$ cat config.mk
export PLATFORM = ihp-sg13g2
export DESIGN_NAME = wb_core_master
export DESIGN_NICKNAME = d
export VERILOG_FILES = /design/src/rtl/wb_master_pkg.sv /design/src/rtl/wb_lsu_align.sv /design/src/rtl/wb_core_master.sv
export SDC_FILE = /design/constraint.sdc
export NUM_CORES = 1
export LEC_CHECK = 0
export BUFFER_PORTS_ARGS = -buffer_cell sg13g2_buf_2
export CORE_UTILIZATION = 50
export DETAILED_ROUTE_END_ITERATION = 8
export PLACE_DENSITY_LB_ADDON = 0.3
export SLEW_MARGIN = 20
export SYNTH_ARGS = -nofsm -noshare
export SYNTH_HDL_FRONTEND = slang
export SYNTH_SLANG_ARGS = --single-unit
$ cat constraint.sdc
create_clock -name clk -period 1.7 [get_ports clk]
set_input_delay 0.34 -clock clk [delete_from_list [all_inputs] [get_ports clk]]
set_output_delay 0.34 -clock clk [all_outputs]
set_load 0.02 [all_outputs]
$ cat src/rtl/wb_master_pkg.sv
// ---------------------------------------------------------------------------
// wb_master_pkg
//   Shared types and helpers for the Wishbone B4 classic core master.
//   - size_e  : core access size encoding (byte/half/word/illegal)
//   - state_e : master FSM states (IDLE/BUS/RESP)
//   - SEL_*   : unshifted byte-select patterns per access size
//   - is_misaligned() : alignment/legality check applied at request accept
// ---------------------------------------------------------------------------
package wb_master_pkg;

  typedef enum logic [1:0] {
    SZ_BYTE = 2'd0,
    SZ_HALF = 2'd1,
    SZ_WORD = 2'd2,
    SZ_ILL  = 2'd3
  } size_e;

  typedef enum logic [1:0] {
    IDLE = 2'd0,
    BUS  = 2'd1,
    RESP = 2'd2
  } state_e;

  localparam logic [3:0] SEL_BYTE = 4'b0001;
  localparam logic [3:0] SEL_HALF = 4'b0011;
  localparam logic [3:0] SEL_WORD = 4'b1111;

  // Returns 1 when the access cannot be issued as a single naturally
  // aligned bus beat; size 3 is always rejected.
  function automatic logic is_misaligned(input size_e size, input logic [1:0] addr_lo);
    logic r;
    case (size)
      SZ_BYTE: r = 1'b0;
      SZ_HALF: r = addr_lo[0];
      SZ_WORD: r = |addr_lo;
      default: r = 1'b1;
    endcase
    return r;
  endfunction

endpackage

$ cat src/rtl/wb_lsu_align.sv
// ---------------------------------------------------------------------------
// wb_lsu_align
//   Purely combinational lane steering between the core and a 32-bit
//   Wishbone data path.
//   Ports:
//     i_size     access size (size_e)
//     i_addr_lo  byte offset within the word
//     i_unsigned 1 = zero-extend loads, 0 = sign-extend
//     i_wdata    LSB-aligned store data from the core
//     i_rdata    raw bus read data (wb_dat_i)
//     o_sel      byte selects
//     o_wdata    store data replicated across all lanes
//     o_rdata    read data shifted down to bit 0 and extended to 32 bits
// ---------------------------------------------------------------------------
module wb_lsu_align
  import wb_master_pkg::*;
(
  input  size_e       i_size,
  input  logic [1:0]  i_addr_lo,
  input  logic        i_unsigned,
  input  logic [31:0] i_wdata,
  input  logic [31:0] i_rdata,
  output logic [3:0]  o_sel,
  output logic [31:0] o_wdata,
  output logic [31:0] o_rdata
);

  logic [31:0] w_shift;

  always_comb begin
    w_shift = i_rdata >> {i_addr_lo, 3'b000};
    o_sel   = 4'b0000;
    o_wdata = 32'h0;
    o_rdata = 32'h0;
    case (i_size)
      SZ_BYTE: begin
        o_sel   = SEL_BYTE << i_addr_lo;
        o_wdata = {4{i_wdata[7:0]}};
        o_rdata = i_unsigned ? {24'h0, w_shift[7:0]}
                             : {{24{w_shift[7]}}, w_shift[7:0]};
      end
      SZ_HALF: begin
        o_sel   = SEL_HALF << i_addr_lo;
        o_wdata = {2{i_wdata[15:0]}};
        o_rdata = i_unsigned ? {16'h0, w_shift[15:0]}
                             : {{16{w_shift[15]}}, w_shift[15:0]};
      end
      SZ_WORD: begin
        o_sel   = SEL_WORD;
        o_wdata = i_wdata;
        o_rdata = w_shift;
      end
      // Illegal size never reaches the bus; leave everything quiet.
      default: ;
    endcase
  end

endmodule

$ cat src/rtl/wb_core_master.sv
// ---------------------------------------------------------------------------
// wb_core_master
//   Wishbone B4 classic master. Turns one core load/store request into one
//   single-beat Wishbone cycle and returns aligned, extended read data or an
//   error (bus error, misalignment/illegal size, optional timeout).
//
//   Parameter TIMEOUT : BUS cycles before abort (only with WB_TIMEOUT_EN, >=2)
//   Config macro      : WB_TIMEOUT_EN enables the bus timeout counter; when
//                       undefined the master waits indefinitely for ack/err.
//
//   Ports:
//     clk, rstn_i                      clock, async active-low reset
//     req_valid_i/req_ready_o          core request handshake
//     req_addr_i, req_we_i, req_size_i, req_unsigned_i, req_wdata_i
//     rsp_valid_o/rsp_ready_i          core response handshake
//     rsp_rdata_o, rsp_err_o           response payload
//     wb_cyc_o, wb_stb_o, wb_we_o, wb_adr_o, wb_sel_o, wb_dat_o
//     wb_dat_i, wb_ack_i, wb_err_i     Wishbone master side
//     dbg_state_o                      current FSM state (state_e encoding)
//
//   Handshakes: a transfer happens on a rising edge where valid and ready
//   are both 1. The request side is ready only in IDLE; the response is
//   held (valid, data, err stable) until the core asserts rsp_ready_i.
// ---------------------------------------------------------------------------
module wb_core_master
  import wb_master_pkg::*;
#(
  parameter int unsigned TIMEOUT = 256
)(
  input  logic        clk,
  input  logic        rstn_i,
  input  logic        req_valid_i,
  output logic        req_ready_o,
  input  logic [31:0] req_addr_i,
  input  logic        req_we_i,
  input  logic [1:0]  req_size_i,
  input  logic        req_unsigned_i,
  input  logic [31:0] req_wdata_i,
  output logic        rsp_valid_o,
  input  logic        rsp_ready_i,
  output logic [31:0] rsp_rdata_o,
  output logic        rsp_err_o,
  output logic        wb_cyc_o,
  output logic        wb_stb_o,
  output logic        wb_we_o,
  output logic [31:0] wb_adr_o,
  output logic [3:0]  wb_sel_o,
  output logic [31:0] wb_dat_o,
  input  logic [31:0] wb_dat_i,
  input  logic        wb_ack_i,
  input  logic        wb_err_i,
  output logic [1:0]  dbg_state_o
);

  state_e      r_state;
  logic [31:0] r_addr;
  logic [31:0] r_wdata;
  logic [31:0] r_rdata;
  logic        r_we;
  logic        r_uns;
  logic        r_err;
  size_e       r_size;

  logic        w_in_bus;
  logic        w_misalign;
  logic        w_timeout;
  logic        w_done;
  logic        w_bus_err;
  logic [3:0]  w_sel;
  logic [31:0] w_wdat;
  logic [31:0] w_rext;

  assign w_in_bus   = (r_state == BUS);
  assign w_misalign = is_misaligned(size_e'(req_size_i), req_addr_i[1:0]);

`ifdef WB_TIMEOUT_EN
  // Counter holds 0 outside BUS, so it is implicitly cleared on BUS entry.
  localparam int unsigned CNT_W = $clog2(TIMEOUT);
  logic [CNT_W-1:0] r_cnt;

  always_ff @(posedge clk or negedge rstn_i) begin
    if (!rstn_i)        r_cnt <= '0;
    else if (!w_in_bus) r_cnt <= '0;
    else                r_cnt <= r_cnt + 1'b1;
  end

  // Fires during the TIMEOUT-th BUS cycle, so cyc/stb are high for
  // exactly TIMEOUT cycles when the slave never answers.
  assign w_timeout = w_in_bus && (r_cnt == CNT_W'(TIMEOUT - 1));
`else
  logic w_unused_timeout;
  assign w_unused_timeout = (TIMEOUT != 0);
  assign w_timeout        = 1'b0;
`endif

  assign w_done    = w_in_bus && (wb_ack_i || wb_err_i || w_timeout);
  // err beats ack; a timeout only counts when the slave stayed silent.
  assign w_bus_err = wb_err_i || (!wb_ack_i && w_timeout);

  wb_lsu_align u_align (
    .i_size     (r_size),
    .i_addr_lo  (r_addr[1:0]),
    .i_unsigned (r_uns),
    .i_wdata    (r_wdata),
    .i_rdata    (wb_dat_i),
    .o_sel      (w_sel),
    .o_wdata    (w_wdat),
    .o_rdata    (w_rext)
  );

  always_ff @(posedge clk or negedge rstn_i) begin
    if (!rstn_i) begin
      r_state <= IDLE;
      r_addr  <= 32'h0;
      r_wdata <= 32'h0;
      r_rdata <= 32'h0;
      r_we    <= 1'b0;
      r_uns   <= 1'b0;
      r_err   <= 1'b0;
      r_size  <= SZ_BYTE;
    end else begin
      case (r_state)
        IDLE: begin
          if (req_valid_i) begin
            r_addr  <= req_addr_i;
            r_wdata <= req_wdata_i;
            r_we    <= req_we_i;
            r_uns   <= req_unsigned_i;
            r_size  <= size_e'(req_size_i);
            r_rdata <= 32'h0;
            r_err   <= w_misalign;
            // Rejected accesses skip the bus and answer with an error.
            r_state <= w_misalign ? RESP : BUS;
          end
        end
        BUS: begin
          if (w_done) begin
            r_err   <= w_bus_err;
            r_rdata <= (w_bus_err || r_we) ? 32'h0 : w_rext;
            r_state <= RESP;
          end
        end
        RESP: begin
          if (rsp_ready_i) r_state <= IDLE;
        end
        default: r_state <= IDLE;
      endcase
    end
  end

  assign req_ready_o = (r_state == IDLE);
  assign rsp_valid_o = (r_state == RESP);
  assign rsp_rdata_o = rsp_valid_o ? r_rdata : 32'h0;
  assign rsp_err_o   = rsp_valid_o & r_err;

  // Bus outputs are gated so the interconnect sees an idle master outside BUS.
  assign wb_cyc_o    = w_in_bus;
  assign wb_stb_o    = w_in_bus;
  assign wb_we_o     = w_in_bus & r_we;
  assign wb_adr_o    = w_in_bus ? {r_addr[31:2], 2'b00} : 32'h0;
  assign wb_sel_o    = w_in_bus ? w_sel : 4'b0000;
  assign wb_dat_o    = w_in_bus ? w_wdat : 32'h0;
  assign dbg_state_o = r_state;

endmodule

## Yosys cells after proc, flatten, opt, wreduce, memory -nomap -nowiden

Index checks and enable logic that the tools add are counted.

- Register bits: 103
- Bits in latches: 0
- Memory bits (writable): 0
- ROM bits: 0
- Bits of input ports: 106
- Output and inout bits: 108
- Word-level logic and storage cells: 55
- Memories: 0

- $add $sub $neg: 0
- $mul: 0
- Divide/modulo/power cells: 0
- Magnitude comparators: 0
- Eq/ne operators: 9
- Shift operators: 3
- Multiplexer cells: 22
- Bitwise logic cells: 2
- Reduce and logical (&&, ||, !) cells: 11

Operators with widths:

| operator | number |
|---|---|
| 32-bit 2-to-1 mux | 8 |
| 32-bit one-hot mux with 3 select lines | 2 |
| 32-bit one-hot mux with 2 select lines | 1 |
| 32-bit by 5-bit >> shifter with 32-bit output | 1 |
| 4-bit one-hot mux with 3 select lines | 1 |
| 2-bit 2-to-1 mux | 4 |
| 2-bit by 1-bit == test with 1-bit output (second input constant) | 3 |
| 2-bit == test (second input constant) | 3 |
| 2-bit logical NOT | 3 |
| 2-bit one-hot mux with 3 select lines | 1 |
| 3-bit AND reduction | 2 |
| 4-bit 2-to-1 mux | 1 |
| 2-bit by 1-bit != test with 1-bit output (second input constant) | 2 |
| 1-bit by 2-bit << shifter with 4-bit output (first input constant) | 1 |
| 2-bit by 2-bit << shifter with 4-bit output (first input constant) | 1 |
| 1-bit one-hot mux with 3 select lines | 1 |
| 1-bit AND | 2 |
| 1-bit logical OR | 2 |
| 1-bit 2-to-1 mux | 2 |
| 2-bit != test (second input constant) | 1 |
| 1-bit one-hot mux with 2 select lines | 1 |
| 2-bit AND reduction | 1 |
| 2-bit nonzero test | 1 |
| 2-bit OR reduction | 1 |
| 1-bit logical AND | 1 |

## Longest topological paths before layout

Gate-level depths: netlist of run 1.

- Depth after elaboration: 6
- Depth in mapped cells: 9

## By module

A second synthesis of run 1 with hierarchy kept.

- Cells, all modules: 609
- Area total of the unflattened synthesis: 10535.4 µm²

Modules (own cells, without submodules):

| module | times used | cells an instance | area each (µm²) | sequential area each (µm²) |
|---|---|---|---|---|
| wb_core_master | 1 | 418 | 8391.6 | 5045.8 |
| wb_lsu_align | 1 | 191 | 2143.8 | 0.0 |

## Worst setup path before layout of run 1

Ideal clock, no wire load.

- Kind: register -> output
- Start: reg r_state[0], in the netlist dbg_state_o[0]
- End: out wb_dat_o[0]
- Arrival time: 0.893 ns
- Required time: 1.360 ns
- Setup slack: 0.467 ns
- Cell stages (with the launch flop): 6
- Buffers on the path: 2
- Cells stage by stage: dfrbpq_1 nand2b_1 buf_4 a21oi_1 buf_1 and2_1

- Cells in the longest elaborated chain, start to end: 2

Ends and longest elaborated chain:

| what | line | text |
|---|---|---|
| from (decl) | wb_core_master.sv:55 | `state_e r_state;` |
| from (signal assigned) | wb_core_master.sv:133 | `r_state <= w_misalign ? RESP : BUS;` |
| 2-bit by 1-bit == test with 1-bit output | wb_core_master.sv:73 | `assign w_in_bus = (r_state == BUS);` |
| 32-bit 2-to-1 mux | wb_core_master.sv:162 | `assign wb_dat_o = w_in_bus ? w_wdat : 32'h0;` |
| to (decl) | wb_core_master.sv:48 | `output logic [31:0] wb_dat_o,` |

Every way passes these cells.

## Worst setup path after layout of run 1

- Start: reg r_size[1]
- End: out wb_dat_o[16]

- Cells in the longest elaborated chain, start to end: 3

Ends and longest elaborated chain:

| what | line | text |
|---|---|---|
| from (decl) | wb_core_master.sv:62 | `size_e r_size;` |
| from (signal assigned) | wb_core_master.sv:129 | `r_size <= size_e'(req_size_i);` |
| 2-bit == test (tied with other cells) | wb_lsu_align.sv:35 | `case (i_size)` |
| 32-bit one-hot mux with 3 select lines (*) | wb_lsu_align.sv:35 |  |
| 32-bit 2-to-1 mux (*) | wb_core_master.sv:162 |  |

Mark *: on every way between the ends. The rest lies on a longest branch, timed or not.

==> flow_metrics.py, run 1 <==
metrics = {
    "outcome": {
        "status": "complete, but fails checks",
        "violations": "max-fanout violations",
    },
    "layout": {
        "final_net_count": 916,
        "syn_to_final_growth_pct": 29.4,
        "regArea_um2": 5050,
        "drive_gt1_share_pct": 30.7,
        "antenna_cells": 0,
        "multi_input_area_um2": 4470,
        "fin_cells": 817,
        "fill_cells": 985,
    },
    "sta": {
        "report.final.slew_viol_count": 0,
        "hold_violations": 0,
        "finalCriticalPeriod_ns": 1.62,
        "tns_ns": 0,
        "slew_headroom_pct": 87.5,
        "worst_pin_slew_ns": 0.314,
        "setup_viol": 0,
        "fanout_violations": 1,
        "min_period_over_period_pct": 95.3,
        "max_freq_mhz": 617,
        "clock_skew_ns": 0.00229,
    },
    "power_and_ir_drop": {
        "ir_worst_vdd_mv": 12.8,
        "p_leak_nw": 520,
        "powerDensity_nw_per_um2": 716,
    },
    "critical_path": {
        "timing.critical_path.buf_inv": 3,
        "critical_path_class": "flip-flop to primary output",
        "cp_slowest_cell": "dfrbpq_1",
        "crit_path_max_incr_delay_ns": 0.27,
        "arrival_ns": 1.28,
        "crit_chain": "nor2b_2, buf_1, buf_1, a22oi_1, nor2_1, buf_2",
        "critical_path.top_delay_family": "buffers and inverters",
        "path_common_cell": "buf_1",
        "setup.worst_path.start_class": "flip-flop",
        "cp_data_required_time_ns": 1.36,
        "cp_max_fo": 8,
        "cp-end-kind": "primary output",
    },
    "drt": {
        "vias": 4705,
        "drtIter0Drc": 221,
        "ant_nets": 0,
        "viasPerCell": 5.76,
        "drc_errors": 0,
        "wl_um": 24200,
        "routedWlPerCell_um": 29.6,
        "firstDrtPassIters": 4,
    },
    "clock_tree": {
        "numCtsBuffers": 17,
        "cts_max_level": 4,
        "clock_tree.buffer_depth": 2,
        "clock-sinks": 103,
        "clock_latency_ns": 0.30,
        "cts_tree": "built",
        "clockRootBuffer": "buf_8",
        "clk_pin_slew_ns": 0.03,
    },
    "floorplan": {
        "n_tap_cell": 0,
        "fp.dieH_um": 177,
        "die-area_um2": 31300,
        "die-width_um": 177,
        "io_pins": 214,
        "coreArea_um2": 19800,
        "rows": 37,
        "start_util_pct": 50.9,
    },
    "logic_synthesis": {
        "syn-cell-area_um2": 10100,
        "yosysWarnings": 1,
        "synth_area_per_cell_um2": 18.6,
        "synth-seq-area-share_pct": 50.1,
        "synth.distinct_cells": 26,
        "postSynthCellCount": 541,
        "synth_seq_cells": 103,
    },
    "place": {
        "dpl.hpwl_um": 19900,
        "portBuffers": 211,
        "place_congestion": 0.589,
        "place_inst": 785,
    },
    "global_routing": {
        "grt_util_all_layers_pct": 10.2,
        "antenna_found_initial": 0,
        "grt_pass1_vias": 5136,
        "grt_pass1_wl_um": 36100,
        "grt_max_degree": 17,
        "gr-total-overflow": 0,
    },
    "hold_path": {
        "hold_class": "primary input to flip-flop",
    },
    "run": {
        "cap_viol_max_count": 0,
    },
}
## sequential cells by signal (all words and copies together), names as in the netlist
signal       count
r_rdata         32
r_we             1
r_size           2
r_err            1
r_uns            1
r_wdata         32
r_addr          32
dbg_state_o      2
## power breakdown
part | total [mW] | internal (mW) | switching [mW]
combinational | 2.59 | 1.37 | 1.22
sequential | 4.59 | 4.25 | 0.338
clock | 2.14 | 1.42 | 0.718
## Yosys cell counts
library cell | count | share of area [%]
a21o_1 | 1 | 0.13
a21oi_1 | 29 | 2.6
a22oi_1 | 16 | 1.7
and2_1 | 74 | 6.7
and4_1 | 1 | 0.14
buf_1 | 29 | 2.1
buf_2 | 8 | 0.72
buf_4 | 6 | 0.86
buf_8 | 4 | 0.94
dfrbpq_1 | 103 | 50
inv_1 | 13 | 0.70
inv_8 | 1 | 0.18
mux2_1 | 115 | 21
mux4_1 | 2 | 0.76
nand2_1 | 60 | 4.3
nand2b_1 | 4 | 0.36
nand3_1 | 10 | 0.90
nand3b_1 | 10 | 1.3
nand4_1 | 1 | 0.11
nor2_1 | 13 | 0.94
nor2b_1 | 11 | 0.99
nor3_1 | 3 | 0.27
o21ai_1 | 24 | 2.2
or3_1 | 1 | 0.13
tielo | 1 | 0.072
xor2_1 | 1 | 0.14
## layout make-up
cell class | count | area share, %
Sequential cell | 103 | 38.7
Clock inverter | 9 | 0.376
Timing Repair Buffer | 296 | 20.0
Clock buffer | 17 | 5.75
Multi-Input combinational cell | 376 | 34.3
Inverter | 14 | 0.682
Tie cell | 2 | 0.111
## metrics by stage
stage | area [um^2] | setup WS (ns) | utilization [%] | power, mW | hold slack [ns]
floorplan | 10100 | 0.467 | - | 6.37 | 0.261
global placement | 12200 | 0.302 | 61.4 | 7.08 | 0.273
detailed placement | 12200 | 0.272 | 61.4 | 7.15 | 0.276
CTS | 13000 | 0.0393 | 65.5 | 9.32 | 0.208
global route | 13000 | -0.00690 | 65.8 | 9.70 | 0.206
finish | 13000 | 0.0799 | 65.8 | 9.33 | 0.234
## per-layer routing
| layer | vias to the layer above | track usage (%) | share of wire (%) | routed length (um) |
|---|---|---|---|---|
| Metal1 | 2468 | - | - | - |
| Metal5 | - | 0 | 0 | 0 |
| Metal3 | 75 | 16.1 | 45 | 10800 |
| Metal2 | 2162 | 25.9 | 53 | 12900 |
| Metal4 | 0 | 0 | 2.0 | 494 |
## final timing paths
check,to,slack (ns),cells past startpoint,start
setup / recovery,wb_dat_o[16],0.08,6,r_size[1]
hold / removal,r_addr[4],0.23,2,req_addr_i[4]
setup reg to reg,r_rdata[29],0.36,6,r_size[1]
hold reg to reg,r_rdata[5],0.29,2,r_rdata[5]
max in group asynchronous,r_rdata[28],0.86,3,rstn_i
min in group asynchronous,r_err,0.45,2,rstn_i
## layout by cell type, fill, tap and decap left out, drive strengths merged
cell	count
nand3b	10
nor3	3
nand3	10
or3	1
mux2	115
dfrbpq	103
nor2	13
nand2	60
and4	1
tielo	2
buf	313
and2	74
nand4	1
a21oi	29
nand2b	4
inv	23
a22oi	16
o21ai	24
a21o	1
nor2b	11
mux4	2
xor2	1
## kinds of logic (layout without fill, tap and decap cells)
kind of cell	after synthesis	in the layout	synth area share, %
DFF	103	103	50.1
muxes	117	117	21.5
buffers and inverters	61	336	5.49
xor gates and xnor gates	1	1	0.144
and+or+nand+nor	188	188	16.1
other	1	2	0.0721
AOI/OAI and AO/OA	70	70	6.62
## repair_timing
item                                    CTS  global route
endpoints found under the setup margin   26            56
setup buffers                             1             5
hold endpoints to repair                  0             0
gates resized for setup                   1            10
hold buffers                              0             0
No activity file was read; power rests on OpenSTA's default activity.
==> run 2, diff against run 1 <==
Settings changed: CORE_ASPECT_RATIO from default to 0.9, SETUP_SLACK_MARGIN from default to 0.4.
==> flow_metrics.py, run 2 (synthesized netlist as in run 1, its figures left out) <==
metrics = {
    "outcome": {
        "status": "complete, but fails checks",
        "violations": "max-fanout violations",
    },
    "critical_path": {
        "cp_data_required_time_ns": 1.36,
        "critical_path_class": "flip-flop to primary output",
        "crit_chain": "nand2b_2, buf_8, buf_16, inv_16, buf_16, buf_16, and2_1, buf_2",
        "path_common_cell": "buf_16",
        "crit_path_max_incr_delay_ns": 0.18,
        "cp-end-kind": "primary output",
        "cp_max_fo": 8,
        "arrival_ns": 1.14,
        "setup.worst_path.start_class": "flip-flop",
        "cp_slowest_cell": "dfrbpq_2",
    },
    "sta": {
        "whs_ns": 0.234,
        "hold_violations": 0,
        "worst_pin_slew_ns": 0.307,
        "rsz0062_at_grt": "true",
        "slew_headroom_pct": 87.7,
        "min_period_over_period_pct": 86.9,
        "fanout_violations": 1,
        "report.final.slew_viol_count": 0,
        "max_freq_mhz": 677,
        "setup_viol": 0,
        "worst_slack_ns": 0.222,
        "tns_ns": 0,
        "finalCriticalPeriod_ns": 1.48,
        "clock_skew_ns": 0.00368,
    },
    "clock_tree": {
        "clk_pin_slew_ns": 0.03,
        "cts_tree": "built",
        "clockRootBuffer": "buf_8",
        "clock_latency_ns": 0.30,
        "cts_max_level": 4,
        "clock-sinks": 103,
        "clock_tree.buffer_depth": 2,
        "numCtsBuffers": 17,
    },
    "layout": {
        "final_net_count": 936,
        "final_common_cell": "buf_2",
        "fin_area_um2": 14800,
        "drive_gt1_share_pct": 39.9,
        "fill_cells": 766,
        "largestRegisters": "r_addr x32, r_rdata x32, r_wdata x32",
        "syn_to_final_growth_pct": 46.7,
        "multi_input_area_um2": 4590,
        "regArea_um2": 5050,
        "fin_cells": 837,
        "antenna_cells": 0,
        "final_util_pct": 74.8,
        "layout_common_cells": "buf_2 (181), mux2_1 (115), dfrbpq_1 (99)",
    },
    "drt": {
        "wl_um": 26100,
        "viasPerCell": 5.88,
        "firstDrtPassIters": 4,
        "routedWlPerCell_um": 31.2,
        "drc_errors": 0,
        "drtIter0Drc": 203,
        "ant_nets": 0,
        "vias": 4920,
    },
    "global_routing": {
        "grt_util_all_layers_pct": 10.7,
        "grt_pass1_wl_um": 37700,
        "antenna_found_initial": 0,
        "grt_max_degree": 17,
        "grt_pass1_vias": 5178,
        "gr-total-overflow": 0,
    },
    "place": {
        "dpl.hpwl_um": 19500,
        "dpl-instance-area_um2": 12100,
        "portBuffers": 211,
        "dpl_worst_slack_ns": 0.253,
        "place_congestion": 0.599,
        "place_inst": 786,
    },
    "power_and_ir_drop": {
        "p_total_mw": 10.1,
        "powerDensity_nw_per_um2": 682,
        "p_leak_nw": 487,
        "ir_worst_vdd_mv": 25.7,
    },
    "floorplan": {
        "fp.dieH_um": 170,
        "start_util_pct": 51.0,
        "die-area_um2": 31300,
        "rows": 35,
        "io_pins": 214,
        "die-width_um": 185,
        "n_tap_cell": 0,
        "coreArea_um2": 19700,
    },
    "hold_path": {
        "hold_class": "primary input to flip-flop",
    },
    "run": {
        "cap_viol_max_count": 0,
    },
}
## run 2: cell types whose count changed in the layout (fill, tap and decap cells not counted), moves of 5 or more
cell     change
a21oi_1      -7
a21oi_2      +7
and2_1      -23
and2_2      +23
buf_1       -15
buf_16      +13
buf_2       -45
buf_4        +6
buf_8       +61
inv_1        -5
inv_2        +5
nand2_1      -8
nand2_2      +8
## run 2: critical path: cells and delay by family, from the launching register on
kind / cells / cell delay [ns]
flops: 1 / 0.18
buf+inv: 6 / 0.45
simple gates: 2 / 0.20
## run 2: routing by layer
layer / vias to the layer above / track usage (%) / part of all wire, % / wire, um
Metal1: 2506 / - / - / -
Metal2: 2304 / 27.4 / 55 / 14200
Metal3: 108 / 16.5 / 43 / 11200
Metal4: 2 / 0 / 2.5 / 662
Metal5: - / 0 / 0.0038 / 1
## run 2: layout make-up
cell class / instances / share of cell area [%]
Sequential cell: 103 / 34.2
Multi-Input combinational cell: 376 / 31.0
Timing Repair Buffer: 316 / 28.5
Clock buffer: 17 / 5.07
Inverter: 14 / 0.773
Clock inverter: 9 / 0.331
Tie cell: 2 / 0.0982
## run 2: final timing paths
path                                 from      endpoint  slack (ns)  cells after the start
setup / recovery           dbg_state_o[1]  wb_adr_o[22]        0.22                      8
hold / removal             req_addr_i[11]    r_addr[11]        0.23                      2
setup reg to reg           dbg_state_o[0]    r_addr[30]        0.45                      7
hold reg to reg                r_rdata[4]    r_rdata[4]        0.28                      2
max in group asynchronous          rstn_i   r_wdata[27]        0.85                      3
min in group asynchronous          rstn_i    r_addr[14]        0.30                      1
## run 2: repair_timing
item | 4_1_cts | 5_1_grt
hold buffers | 0 | 0
endpoints found under the setup margin | 124 | 166
gates resized for setup | 124 | 71
setup buffers | 20 | 5
pin swaps | 14 | 5
## run 2: power breakdown
| part | internal, mW | switching [mW] |
|---|---|---|
| Sequential | 4.26 | 0.348 |
| Combinational | 1.91 | 1.40 |
| Clock | 1.42 | 0.735 |
| Total | 7.59 | 2.48 |
